$ cat src/rtl/alu_issue.sv
// rtl/alu_issue.sv - issue/writeback controller driving a combinational ALU from an 8x36 register file (optional: ALU_ISSUE_DIV0_CHECK_EN)
module alu_issue (
  input  logic        clk,
  input  logic        reset_n,
  input  logic        cmd_valid,
  output logic        cmd_ready,
  input  logic [4:0]  cmd_op,
  input  logic [2:0]  cmd_rd,
  input  logic [2:0]  cmd_rs1,
  input  logic [2:0]  cmd_rs2,
  input  logic        ld_en,
  input  logic [2:0]  ld_addr,
  input  logic [35:0] ld_data,
  output logic [35:0] alu_in1,
  output logic [35:0] alu_in2,
  output logic [4:0]  alu_op,
  input  logic [35:0] alu_out,
  input  logic        alu_cout,
  output logic        rsp_valid,
  input  logic        rsp_ready,
  output logic [35:0] rsp_data,
  output logic        rsp_cout,
  output logic        rsp_err
);

  // Opcode encoding shared with the ALU
  localparam logic [4:0] OP_ADD    = 5'd0;
  localparam logic [4:0] OP_SUB    = 5'd1;
  localparam logic [4:0] OP_AND    = 5'd2;
  localparam logic [4:0] OP_OR     = 5'd3;
  localparam logic [4:0] OP_EQUAL  = 5'd4;
  localparam logic [4:0] OP_DIVIDE = 5'd5;

  localparam logic [1:0] IDLE = 2'd0;
  localparam logic [1:0] EXEC = 2'd1;
  localparam logic [1:0] RESP = 2'd2;

  logic [1:0]  state;
  logic [35:0] rf [0:7];
  logic [2:0]  rd_q;
  logic        op_known;
  logic        div0;
  logic        reject;
  logic        carry_op;
  logic        accept;

  // cmd_ready is gated by reset so nothing is offered while reset_n is low
  assign cmd_ready = reset_n && (state == IDLE);
  assign rsp_valid = (state == RESP);
  assign accept    = cmd_valid && cmd_ready;

  // Classify the opcode currently presented to the ALU
  always_comb begin
    op_known = 1'b0;
    carry_op = 1'b0;
    case (alu_op)
      OP_ADD, OP_SUB: begin
        op_known = 1'b1;
        carry_op = 1'b1;
      end
      OP_AND, OP_OR, OP_EQUAL, OP_DIVIDE: op_known = 1'b1;
      default: op_known = 1'b0;
    endcase
  end

`ifdef ALU_ISSUE_DIV0_CHECK_EN
  assign div0 = (alu_op == OP_DIVIDE) && (alu_in2 == 36'd0);
`else
  assign div0 = 1'b0;
`endif

  // A rejected command reports an error and never touches the register file
  assign reject = !op_known || div0;

  // Three-state issue / execute / respond sequence
  always_ff @(posedge clk) begin
    if (!reset_n) begin
      state <= IDLE;
    end else begin
      case (state)
        IDLE:    if (accept) state <= EXEC;
        EXEC:    state <= RESP;
        RESP:    if (rsp_valid && rsp_ready) state <= IDLE;
        default: state <= IDLE;
      endcase
    end
  end

  // Operand capture on accept; ALU inputs hold their values otherwise
  always_ff @(posedge clk) begin
    if (!reset_n) begin
      alu_in1 <= '0;
      alu_in2 <= '0;
      alu_op  <= '0;
      rd_q    <= '0;
    end else if (accept) begin
      alu_in1 <= rf[cmd_rs1];
      alu_in2 <= rf[cmd_rs2];
      alu_op  <= cmd_op;
      rd_q    <= cmd_rd;
    end
  end

  // Capture the ALU result at the end of EXEC and hold it through RESP
  always_ff @(posedge clk) begin
    if (!reset_n) begin
      rsp_data <= '0;
      rsp_cout <= 1'b0;
      rsp_err  <= 1'b0;
    end else if (state == EXEC) begin
      rsp_err  <= reject;
      rsp_data <= reject ? 36'd0 : alu_out;
      rsp_cout <= (!reject && carry_op) ? alu_cout : 1'b0;
    end
  end

  // Register file: direct loads any cycle; the EXEC writeback is assigned last so it wins a same-index collision
  always_ff @(posedge clk) begin
    if (!reset_n) begin
      for (int i = 0; i < 8; i++) rf[i] <= '0;
    end else begin
      if (ld_en) rf[ld_addr] <= ld_data;
      if (state == EXEC && !reject) rf[rd_q] <= alu_out;
    end
  end

endmodule
$ cat config.mk
export PLATFORM = asap7
export DESIGN_NAME = alu_issue
export DESIGN_NICKNAME = d
export VERILOG_FILES = /design/src/rtl/alu_issue.sv
export SDC_FILE = /design/constraint.sdc
export NUM_CORES = 1
export LEC_CHECK = 0
export BUFFER_PORTS_ARGS = -buffer_cell BUFx2_ASAP7_75t_R
export CAP_MARGIN = 30
export CORE_ASPECT_RATIO = 1.4
export CORE_MARGIN = 1
export CORE_UTILIZATION = 55
export CORNER = WC
export CTS_BUF_LIST = BUFx4_ASAP7_75t_R BUFx8_ASAP7_75t_R
export DETAILED_ROUTE_END_ITERATION = 6
export HOLD_SLACK_MARGIN = 2.0
export PLACE_DENSITY = 0.75
export SETUP_SLACK_MARGIN = 50.0
export SYNTH_ARGS = -nofsm -noshare
export SYNTH_HDL_FRONTEND = slang
export SYNTH_SLANG_ARGS = --single-unit
$ cat constraint.sdc
# times in ps, capacitances in fF
create_clock -name clk -period 470 [get_ports clk]
set_input_delay 94 -clock clk [delete_from_list [all_inputs] [get_ports clk]]
set_output_delay 94 -clock clk [all_outputs]
set_load 2 [all_outputs]
$ cat asap7_excerpts/config.mk
# From asap7/config.mk (excerpt)
# A value set with ?= is a default, which the design's own settings replace.
export DONT_USE_CELLS          = *x1p*_ASAP7* *xp*_ASAP7*
export DONT_USE_CELLS          += SDF* ICG*
export IO_PLACER_H             ?= M4
export IO_PLACER_V             ?= M5
export PLACE_DENSITY ?= 0.60
export MIN_ROUTING_LAYER       ?= M2
export MIN_CLK_ROUTING_LAYER   ?= M4
export MAX_ROUTING_LAYER       ?= M7
$ cat asap7_excerpts/tech.lef
# From asap7/lef/asap7_tech_1x_201209.lef (excerpt)
LAYER M2
  TYPE ROUTING ;
  DIRECTION HORIZONTAL ;
  WIDTH 0.018 ;
  PITCH 0.045 0.036 ;
END M2
LAYER M3
  TYPE ROUTING ;
  DIRECTION VERTICAL ;
  PITCH 0.036 ;
  WIDTH 0.018 ;
END M3
LAYER M4
  TYPE ROUTING ;
  DIRECTION HORIZONTAL ;
  PITCH 0.048 ;
  WIDTH 0.024 ;
END M4
LAYER M5
  TYPE ROUTING ;
  DIRECTION VERTICAL ;
  PITCH 0.048 ;
  WIDTH 0.024 ;
END M5
LAYER M6
  TYPE ROUTING ;
  DIRECTION HORIZONTAL ;
  PITCH 0.064 ;
  WIDTH 0.032 ;
END M6
LAYER M7
  TYPE ROUTING ;
  DIRECTION VERTICAL ;
  PITCH 0.064 ;
  WIDTH 0.032 ;
  TYPE ROUTING ;
  DIRECTION VERTICAL ;
END M7
# From asap7/lef/asap7sc7p5t_28_R_1x_220121a.lef (excerpt)
SITE asap7sc7p5t
  CLASS CORE ;
  SIZE 0.054 BY 0.270 ;
END asap7sc7p5t
$ cat asap7_excerpts/setRC.tcl
# From asap7/setRC.tcl (excerpt)
# kohm/um and fF/um, for estimates until the routed wires are extracted.
set_layer_rc -layer M2 -resistance 4.62311E-02 -capacitance 1.84542E-01
set_layer_rc -layer M3 -resistance 3.63251E-02 -capacitance 1.53955E-01
set_layer_rc -layer M4 -resistance 2.03083E-02 -capacitance 1.89434E-01
set_layer_rc -layer M5 -resistance 1.93005E-02 -capacitance 1.71593E-01
set_layer_rc -layer M6 -resistance 1.18619E-02 -capacitance 1.76146E-01
set_layer_rc -layer M7 -resistance 1.25311E-02 -capacitance 1.47030E-01
set_wire_rc -signal -resistance 3.23151E-02 -capacitance 1.73323E-01
set_wire_rc -clock -resistance 5.13971E-02 -capacitance 1.44549E-01
$ cat asap7_excerpts/cells.lib
/* Parts of the Liberty data used for synthesis and timing (excerpt, values as in the source). It
   holds, for a selection of cell families, the type with the most total area after synthesis. Some
   cells of the worst setup path after synthesis are included. Delay tables are given for some arcs
   of that path, cut to the rows and columns near its slews and loads. Of an arc's conditions, only
   those that set its delay on the path are kept. Units and nominal conditions, the same in each
   file, are given once. Other cells, attributes and tables are omitted. */
/* asap7/lib/NLDM/asap7sc7p5t_AO_RVT_SS_nldm_211120.lib.gz */
library (asap7sc7p5t_AO_RVT_SS_nldm_211120) {
  delay_model : table_lookup;
  capacitive_load_unit (1,ff);
  leakage_power_unit : "1pW";
  time_unit : "1ps";
  voltage_unit : "1V";
  input_threshold_pct_fall : 50;
  input_threshold_pct_rise : 50;
  nom_temperature : 100;
  nom_voltage : 0.63;
  output_threshold_pct_fall : 50;
  output_threshold_pct_rise : 50;
  slew_lower_threshold_pct_fall : 10;
  slew_lower_threshold_pct_rise : 10;
  slew_upper_threshold_pct_fall : 90;
  slew_upper_threshold_pct_rise : 90;
  operating_conditions (PVT_0P63V_100C) {
    process : 1;
    temperature : 100;
    voltage : 0.63;
  }
  lu_table_template (delay_template_7x7_x1) {
    variable_1 : input_net_transition;
    variable_2 : total_output_net_capacitance;
  }
  cell (AO21x1_ASAP7_75t_R) {
    area : 0.08748;
    leakage_power () {
      value : 1595.57;
    }
    pin (Y) {
      direction : output;
      function : "(A1 * A2) + (B)";
    }
    pin (A1) {
      direction : input;
      capacitance : 0.514506;
    }
    pin (A2) {
      direction : input;
      capacitance : 0.528252;
    }
    pin (B) {
      direction : input;
      capacitance : 0.529141;
    }
  }
  cell (AO221x1_ASAP7_75t_R) {
    area : 0.1458;
    pin (Y) {
      direction : output;
      function : "(A1 * A2) + (B1 * B2) + (C)";
      timing () {
        related_pin : "C";
        timing_sense : positive_unate;
        timing_type : combinational;
        when : "(A1 * !A2 * !B1 * !B2)";
        cell_rise (delay_template_7x7_x1) {
          index_1 ("5, 10, 20");
          index_2 ("0.72, 1.44");
          values ( \
            "25.1468, 30.2978", \
            "27.0407, 32.1572", \
            "30.7377, 35.8764" \
          );
        }
      }
    }
    pin (A1) {
      direction : input;
      capacitance : 0.437155;
    }
    pin (A2) {
      direction : input;
      capacitance : 0.404668;
    }
    pin (B1) {
      direction : input;
      capacitance : 0.483656;
    }
    pin (B2) {
      direction : input;
      capacitance : 0.451061;
    }
    pin (C) {
      direction : input;
      capacitance : 0.447895;
    }
  }
}
/* asap7/lib/NLDM/asap7sc7p5t_INVBUF_RVT_SS_nldm_220122.lib.gz */
library (asap7sc7p5t_INVBUF_RVT_SS_nldm_211120) {
  lu_table_template (delay_template_7x7_x1) {
    variable_1 : input_net_transition;
    variable_2 : total_output_net_capacitance;
  }
  cell (BUFx2_ASAP7_75t_R) {
    area : 0.0729;
    leakage_power () {
      value : 1885.9;
    }
    pin (Y) {
      direction : output;
      function : "A";
    }
    pin (A) {
      direction : input;
      capacitance : 0.5065;
    }
  }
  cell (BUFx3_ASAP7_75t_R) {
    area : 0.08748;
    pin (Y) {
      direction : output;
      function : "A";
      timing () {
        related_pin : "A";
        timing_sense : positive_unate;
        timing_type : combinational;
        cell_fall (delay_template_7x7_x1) {
          index_1 ("5, 10, 20");
          index_2 ("1.44, 2.88, 5.76, 11.52");
          values ( \
            "24.8193, 28.1881, 33.8516, 43.8214", \
            "26.432, 29.8185, 35.4588, 45.4512", \
            "30.0864, 33.4763, 39.1304, 49.1311" \
          );
        }
      }
    }
    pin (A) {
      direction : input;
      capacitance : 0.587707;
    }
  }
}
/* asap7/lib/NLDM/asap7sc7p5t_OA_RVT_SS_nldm_211120.lib.gz */
library (asap7sc7p5t_OA_RVT_SS_nldm_211120) {
  lu_table_template (delay_template_7x7_x1) {
    variable_1 : input_net_transition;
    variable_2 : total_output_net_capacitance;
  }
  cell (OA211x2_ASAP7_75t_R) {
    area : 0.11664;
    leakage_power () {
      value : 2244.72;
    }
    pin (Y) {
      direction : output;
      function : "(A1 * B * C) + (A2 * B * C)";
    }
    pin (A1) {
      direction : input;
      capacitance : 0.452518;
    }
    pin (A2) {
      direction : input;
      capacitance : 0.481403;
    }
    pin (B) {
      direction : input;
      capacitance : 0.364942;
    }
    pin (C) {
      direction : input;
      capacitance : 0.375156;
    }
  }
  cell (OA21x2_ASAP7_75t_R) {
    area : 0.10206;
    pin (Y) {
      direction : output;
      function : "(A1 * B) + (A2 * B)";
      timing () {
        related_pin : "B";
        timing_sense : positive_unate;
        timing_type : combinational;
        when : "(A1 * !A2)";
        cell_rise (delay_template_7x7_x1) {
          index_1 ("10, 20");
          index_2 ("1.44, 2.88");
          values ( \
            "32.7354, 38.5181", \
            "35.238, 41.0318" \
          );
        }
      }
    }
    pin (A1) {
      direction : input;
      capacitance : 0.513005;
    }
    pin (A2) {
      direction : input;
      capacitance : 0.542924;
    }
    pin (B) {
      direction : input;
      capacitance : 0.531608;
    }
  }
}
/* asap7/lib/NLDM/asap7sc7p5t_SEQ_RVT_SS_nldm_220123.lib */
library (asap7sc7p5t_SEQ_RVT_SS_nldm_220123) {
  cell (DFFHQNx1_ASAP7_75t_R) {
    area : 0.2916;
    leakage_power () {
      value : 3148.24;
    }
    pin (QN) {
      direction : output;
      function : "IQN";
    }
    pin (CLK) {
      direction : input;
      capacitance : 0.446638;
    }
    pin (D) {
      direction : input;
      capacitance : 0.524726;
    }
    ff (IQN,IQNN) {
      clocked_on : "CLK";
      next_state : "!D";
    }
  }
}
/* asap7/lib/NLDM/asap7sc7p5t_SIMPLE_RVT_SS_nldm_211120.lib.gz */
library (asap7sc7p5t_SIMPLE_RVT_SS_nldm_211120) {
  lu_table_template (delay_template_7x7_x1) {
    variable_1 : input_net_transition;
    variable_2 : total_output_net_capacitance;
  }
  cell (AND4x1_ASAP7_75t_R) {
    area : 0.10206;
    pin (Y) {
      direction : output;
      function : "(A * B * C * D)";
      timing () {
        related_pin : "A";
        timing_sense : positive_unate;
        timing_type : combinational;
        cell_rise (delay_template_7x7_x1) {
          index_1 ("40, 80");
          index_2 ("0.72, 1.44");
          values ( \
            "48.3751, 54.798", \
            "58.105, 64.7437" \
          );
        }
      }
    }
    pin (A) {
      direction : input;
      capacitance : 0.553061;
    }
    pin (B) {
      direction : input;
      capacitance : 0.510941;
    }
    pin (C) {
      direction : input;
      capacitance : 0.507309;
    }
    pin (D) {
      direction : input;
      capacitance : 0.526481;
    }
  }
  cell (NAND2x1_ASAP7_75t_R) {
    area : 0.08748;
    leakage_power () {
      value : 1019.9;
    }
    pin (Y) {
      direction : output;
      function : "(!A) + (!B)";
    }
    pin (A) {
      direction : input;
      capacitance : 0.924899;
    }
    pin (B) {
      direction : input;
      capacitance : 0.924444;
    }
  }
}
The excerpt's cells in the synthesized netlist.
Instances and area: DFFHQNx1 (number 408, total area 118.973 µm²); OA211x2 (number 333, total area 38.841 µm²); NAND2x1 (number 331, total area 28.956 µm²); AO21x1 (number 325, total area 28.431 µm²); BUFx2 (number 382, total area 27.848 µm²); AO221x1 (number 108, total area 15.746 µm²); AND4x1 (number 146, total area 14.901 µm²); OA21x2 (number 108, total area 11.022 µm²); BUFx3 (number 54, total area 4.724 µm²); other types (22) (number 1209, total area 111.056 µm²); all cells (number 3404, total area 400.498 µm²).

Worst setup path after synthesis, arc by arc. Ideal clock, no wire load.

Path type: input to register. Arrival at the input port: 94.0 ps.

Arcs: BUFx3 (pins A to Y, edge in and out fall to fall, input slew 0.0 ps, load 5.57 fF, arc delay 31.9 ps, arrival at the output 125.9 ps); INVx2 (pins A to Y, edge in and out fall to rise, input slew 25.8 ps, load 4.56 fF, arc delay 26.9 ps, arrival at the output 152.8 ps); BUFx2 (pins A to Y, edge in and out rise to rise, input slew 37.3 ps, load 4.77 fF, arc delay 47.4 ps, arrival at the output 200.2 ps); BUFx2 (pins A to Y, edge in and out rise to rise, input slew 39.7 ps, load 5.52 fF, arc delay 50.8 ps, arrival at the output 251.0 ps); AND4x1 (pins A to Y, edge in and out rise to rise, input slew 44.9 ps, load 0.44 fF, arc delay 47.1 ps, arrival at the output 298.0 ps); AO221x1 (pins C to Y, edge in and out rise to rise, input slew 19.6 ps, load 0.53 fF, arc delay 29.2 ps, arrival at the output 327.3 ps); OA21x2 (pins B to Y, edge in and out rise to rise, input slew 19.4 ps, load 0.52 fF, arc delay 31.4 ps, arrival at the output 358.7 ps).

Data arrival time: 358.7 ps. Data required time: 441.6 ps. Path slack: 83.0 ps.

==> impl_metrics.env <==
export IMPL_outcome="complete, no violations"
export IMPL_grt_pass1_vias=31449
export IMPL_pwr_density_cell_nw_per_um2=4748
export IMPL_via_count=35190
export IMPL_fp_row_count=117
export IMPL_post_route_cell_area_um2=418.8
export IMPL_syn_avg_cell_area_um2=0.1177
export IMPL_die_area_um2=841.6
export IMPL_finalNonFillerCells=3646
export IMPL_drtIter0Drc=1164
export IMPL_layout_drive_gt1_share_pct=34.29
export IMPL_n_antenna_cell=0
export IMPL_ant_nets=0
export IMPL_path_class="flip-flop to primary output"
export IMPL_hp_class="input port to flip-flop"
export IMPL_dr_wl_m4_um=2173
export IMPL_grt_max_degree=79
export IMPL_worst_pin_slew_ps=257.9
export IMPL_wire_per_inst_um=3.484
export IMPL_synth_top_area_cell="DFFHQNx1"
export IMPL_pin_count=212
export IMPL_place_inst=3558
export IMPL_grt_ovfl_total=0
export IMPL_drt_pass1_iterations=5
export IMPL_cts_buffers=49
export IMPL_nNetsFinal=3479
export IMPL_fin_worst_skew_ps=9.071
export IMPL_cp_data_arrival_time_ps=330
export IMPL_use_m2_pct=35.53
export IMPL_synth_seq_area_share_pct=29.71
export IMPL_clock_latency_ps=131
export IMPL_hold_start="alu_out[33]"
export IMPL_synth_top_area_share_pct=29.71
export IMPL_die_width_um=24.81
export IMPL_preCtsSetupSlack_ps=25.52
export IMPL_place_hpwl_um=8112
export IMPL_gr_max_usage_layer="M3"
export IMPL_min_to="rsp_data[33]$_SDFFE_PN0P_"
export IMPL_portBuffers=211
export IMPL_syn_area_um2=400.5
export IMPL_rsz0062_at_grt="yes"
export IMPL_synth_cell_type_count=31
export IMPL_grt_pass1_wl_um=18210
export IMPL_ys_async_sr_fraction_pct=0
export IMPL_crit_path_end_kind="primary output"
export IMPL_syn_to_final_growth_pct=4.569
export IMPL_yosys_top_cells_area="DFFHQNx1 (30%), OA211x2 (9.7%), NAND2x1 (7.2%)"
export IMPL_clk_path_buf_depth=3
export IMPL_path_clk_slew_ps=23
export IMPL_hold_path_cell_count=2
export IMPL_use_m3_pct=38.13
export IMPL_wl_um=12700
export IMPL_fin_crit_sh_pct=90.28
export IMPL_irDropWorstVdd_mv=2.071
export IMPL_finalPower_mw=1.989
export IMPL_cts_root_buffer="BUFx8"
export IMPL_fin_crit_ps=424.3
export IMPL_p_leak_nw=5563
export IMPL_drv_cap=0
export IMPL_gp_congestion=0.6155
export IMPL_coreArea_um2=718.2
export IMPL_cp_max_fo=5
export IMPL_regToRegStartpoint="rd_q[0]$_SDFFE_PN0P_"
export IMPL_ys_ff_latch=408
export IMPL_regToRegSetupSlack_ps=51
export IMPL_finalSetupViolCount=0
export IMPL_finalSetupTns_ps=0
export IMPL_routed_wl_m3_um=6433
export IMPL_drc=0
export IMPL_m2Wirelength_um=3522
export IMPL_yosys_warnings=1
export IMPL_synthCells=3404
export IMPL_fin_ws_ps=45.68
export IMPL_fillers=3717
export IMPL_finalMaxSlewViolations=0
export IMPL_start_kind="flip-flop"
export IMPL_slew_headroom_pct=19.39
export IMPL_die_h_um=33.93
export IMPL_synth_fp_nets=3499
export IMPL_ff2ff_path_depth=5
export IMPL_ys_flop_type="DFFHQNx1"
export IMPL_cp_data_required_time_ps=376
export IMPL_hold_viol=0
export IMPL_dpl_cell_area_um2=404.4
export IMPL_start_util_pct=55.77
export IMPL_reg2reg_to="rf[5][22]$_DFFE_PP_"
export IMPL_clock_sinks=408
export IMPL_use_m4_pct=5.687
export IMPL_vias_per_cell=9.652
export IMPL_cts_htree_levels=2
export IMPL_grtUsageTotal_pct=17.38
export IMPL_max_freq_mhz=2357
export IMPL_cts_tree="built"
## cell families after synthesis
| logic type | count (synthesis) | synth area share (%) |
|---|---|---|
| compound gates | 1020 | 30.11 |
| buf+inv | 771 | 12.46 |
| flops | 408 | 29.71 |
| simple gates | 1205 | 27.73 |
## critical path, cell delays in order, from the launching register on
cell	delay, ps
DFFHQNx1	88
INVx2	35
BUFx6f	34
NOR2x2	13
BUFx6f	27
## layout make-up
class / instances / area, um^2 / share of cell area (%)
inverters: 308 / 13.73 / 3.279
repair buffers: 392 / 34.77 / 8.303
flip-flops and latches: 408 / 119.0 / 28.41
clock buffers: 76 / 12.35 / 2.949
well taps: 234 / 6.823 / 1.629
multi-input cells: 2225 / 232.0 / 55.39
clock inverters: 3 / 0.1895 / 0.04526
## layout by cell type (no fill, tap or decap), drive strengths merged
| master | netlist | final |
|---|---|---|
| BUF | 463 | 468 |
| NAND2 | 335 | 335 |
| NOR2 | 74 | 74 |
| OR3 | 184 | 184 |
| AO21 | 325 | 325 |
| OR2 | 10 | 10 |
| AND2 | 151 | 151 |
| OR4 | 3 | 3 |
| AO32 | 36 | 36 |
| AOI22 | 36 | 36 |
| AOI211 | 1 | 1 |
| INV | 308 | 311 |
| AO31 | 72 | 72 |
| AND3 | 224 | 224 |
| DFFHQN | 408 | 408 |
| AND4 | 146 | 146 |
| AND5 | 77 | 77 |
| AOI21 | 1 | 1 |
| OA211 | 333 | 333 |
| OA21 | 108 | 108 |
| NAND3 | 1 | 1 |
| AO221 | 108 | 108 |
## sequential cells by signal (all words and copies together) (netlist names)
signal	flops
rf	288
alu_in1	36
alu_in2	36
rsp_data	36
alu_op	5
rd_q	3
state	2
rsp_cout	1
rsp_err	1
## what timing repair did
item                                    in CTS  in global routing
setup buffers                                5                  3
hold buffers                                 1                  0
endpoints found under the setup margin     106                182
pin swaps                                    1                  3
cloned                                       0                  0
gates resized for setup                     12                 12
hold endpoints to repair                     1                  0
## report_power, final
part	internal, mW	total [mW]	switching [mW]	leakage, nW
sequential	0.869	0.887	0.0177	1060
clock	0.392	0.690	0.297	232
combinational	0.168	0.412	0.239	4270
## synthesized netlist by cell type, drive strengths merged, types with 36 or more instances
master  instances
AND2          151
AND3          224
AND4          146
AND5           77
AO21          325
AO221         108
AO31           72
AO32           36
AOI22          36
BUF           463
DFFHQN        408
INV           308
NAND2         335
NOR2           74
OA21          108
OA211         333
OR3           184
## worst max path at each step
stage,start,end,slack [ps],cells past startpoint
4_1_cts,state[1]$_SDFFE_PN0P_,cmd_ready,32,3
2_1_floorplan,ld_addr[0],rf[6][0]$_DFFE_PP_,83,7
3_5_place_dp,reset_n,alu_in2[25]$_SDFFE_PN0P_,26,6
3_3_place_gp,reset_n,alu_in1[25]$_SDFFE_PN0P_,33,6
6_report,state[0]$_SDFFE_PN0P_,rsp_valid,46,4
5_1_grt,state[0]$_SDFFE_PN0P_,rsp_valid,33,4
## through the flow
| stage | hold slack (ps) | util [%] |
|---|---|---|
| 2_1_floorplan | 82.96 | - |
| 3_3_place_gp | 87.85 | 56.32 |
| 3_5_place_dp | 86.47 | 56.32 |
| 4_1_cts | 11.98 | 58.21 |
| 5_1_grt | 10.99 | 58.31 |
| 6_report | 17.34 | 58.31 |
## per-layer routing
metal	part of all wire, %	up-vias
M1	-	12115
M2	28	18554
M3	51	3950
M4	17	565
M5	4.4	6
M6	0.055	0
M7	0	-
No activity file was read; power rests on OpenSTA's default activity.
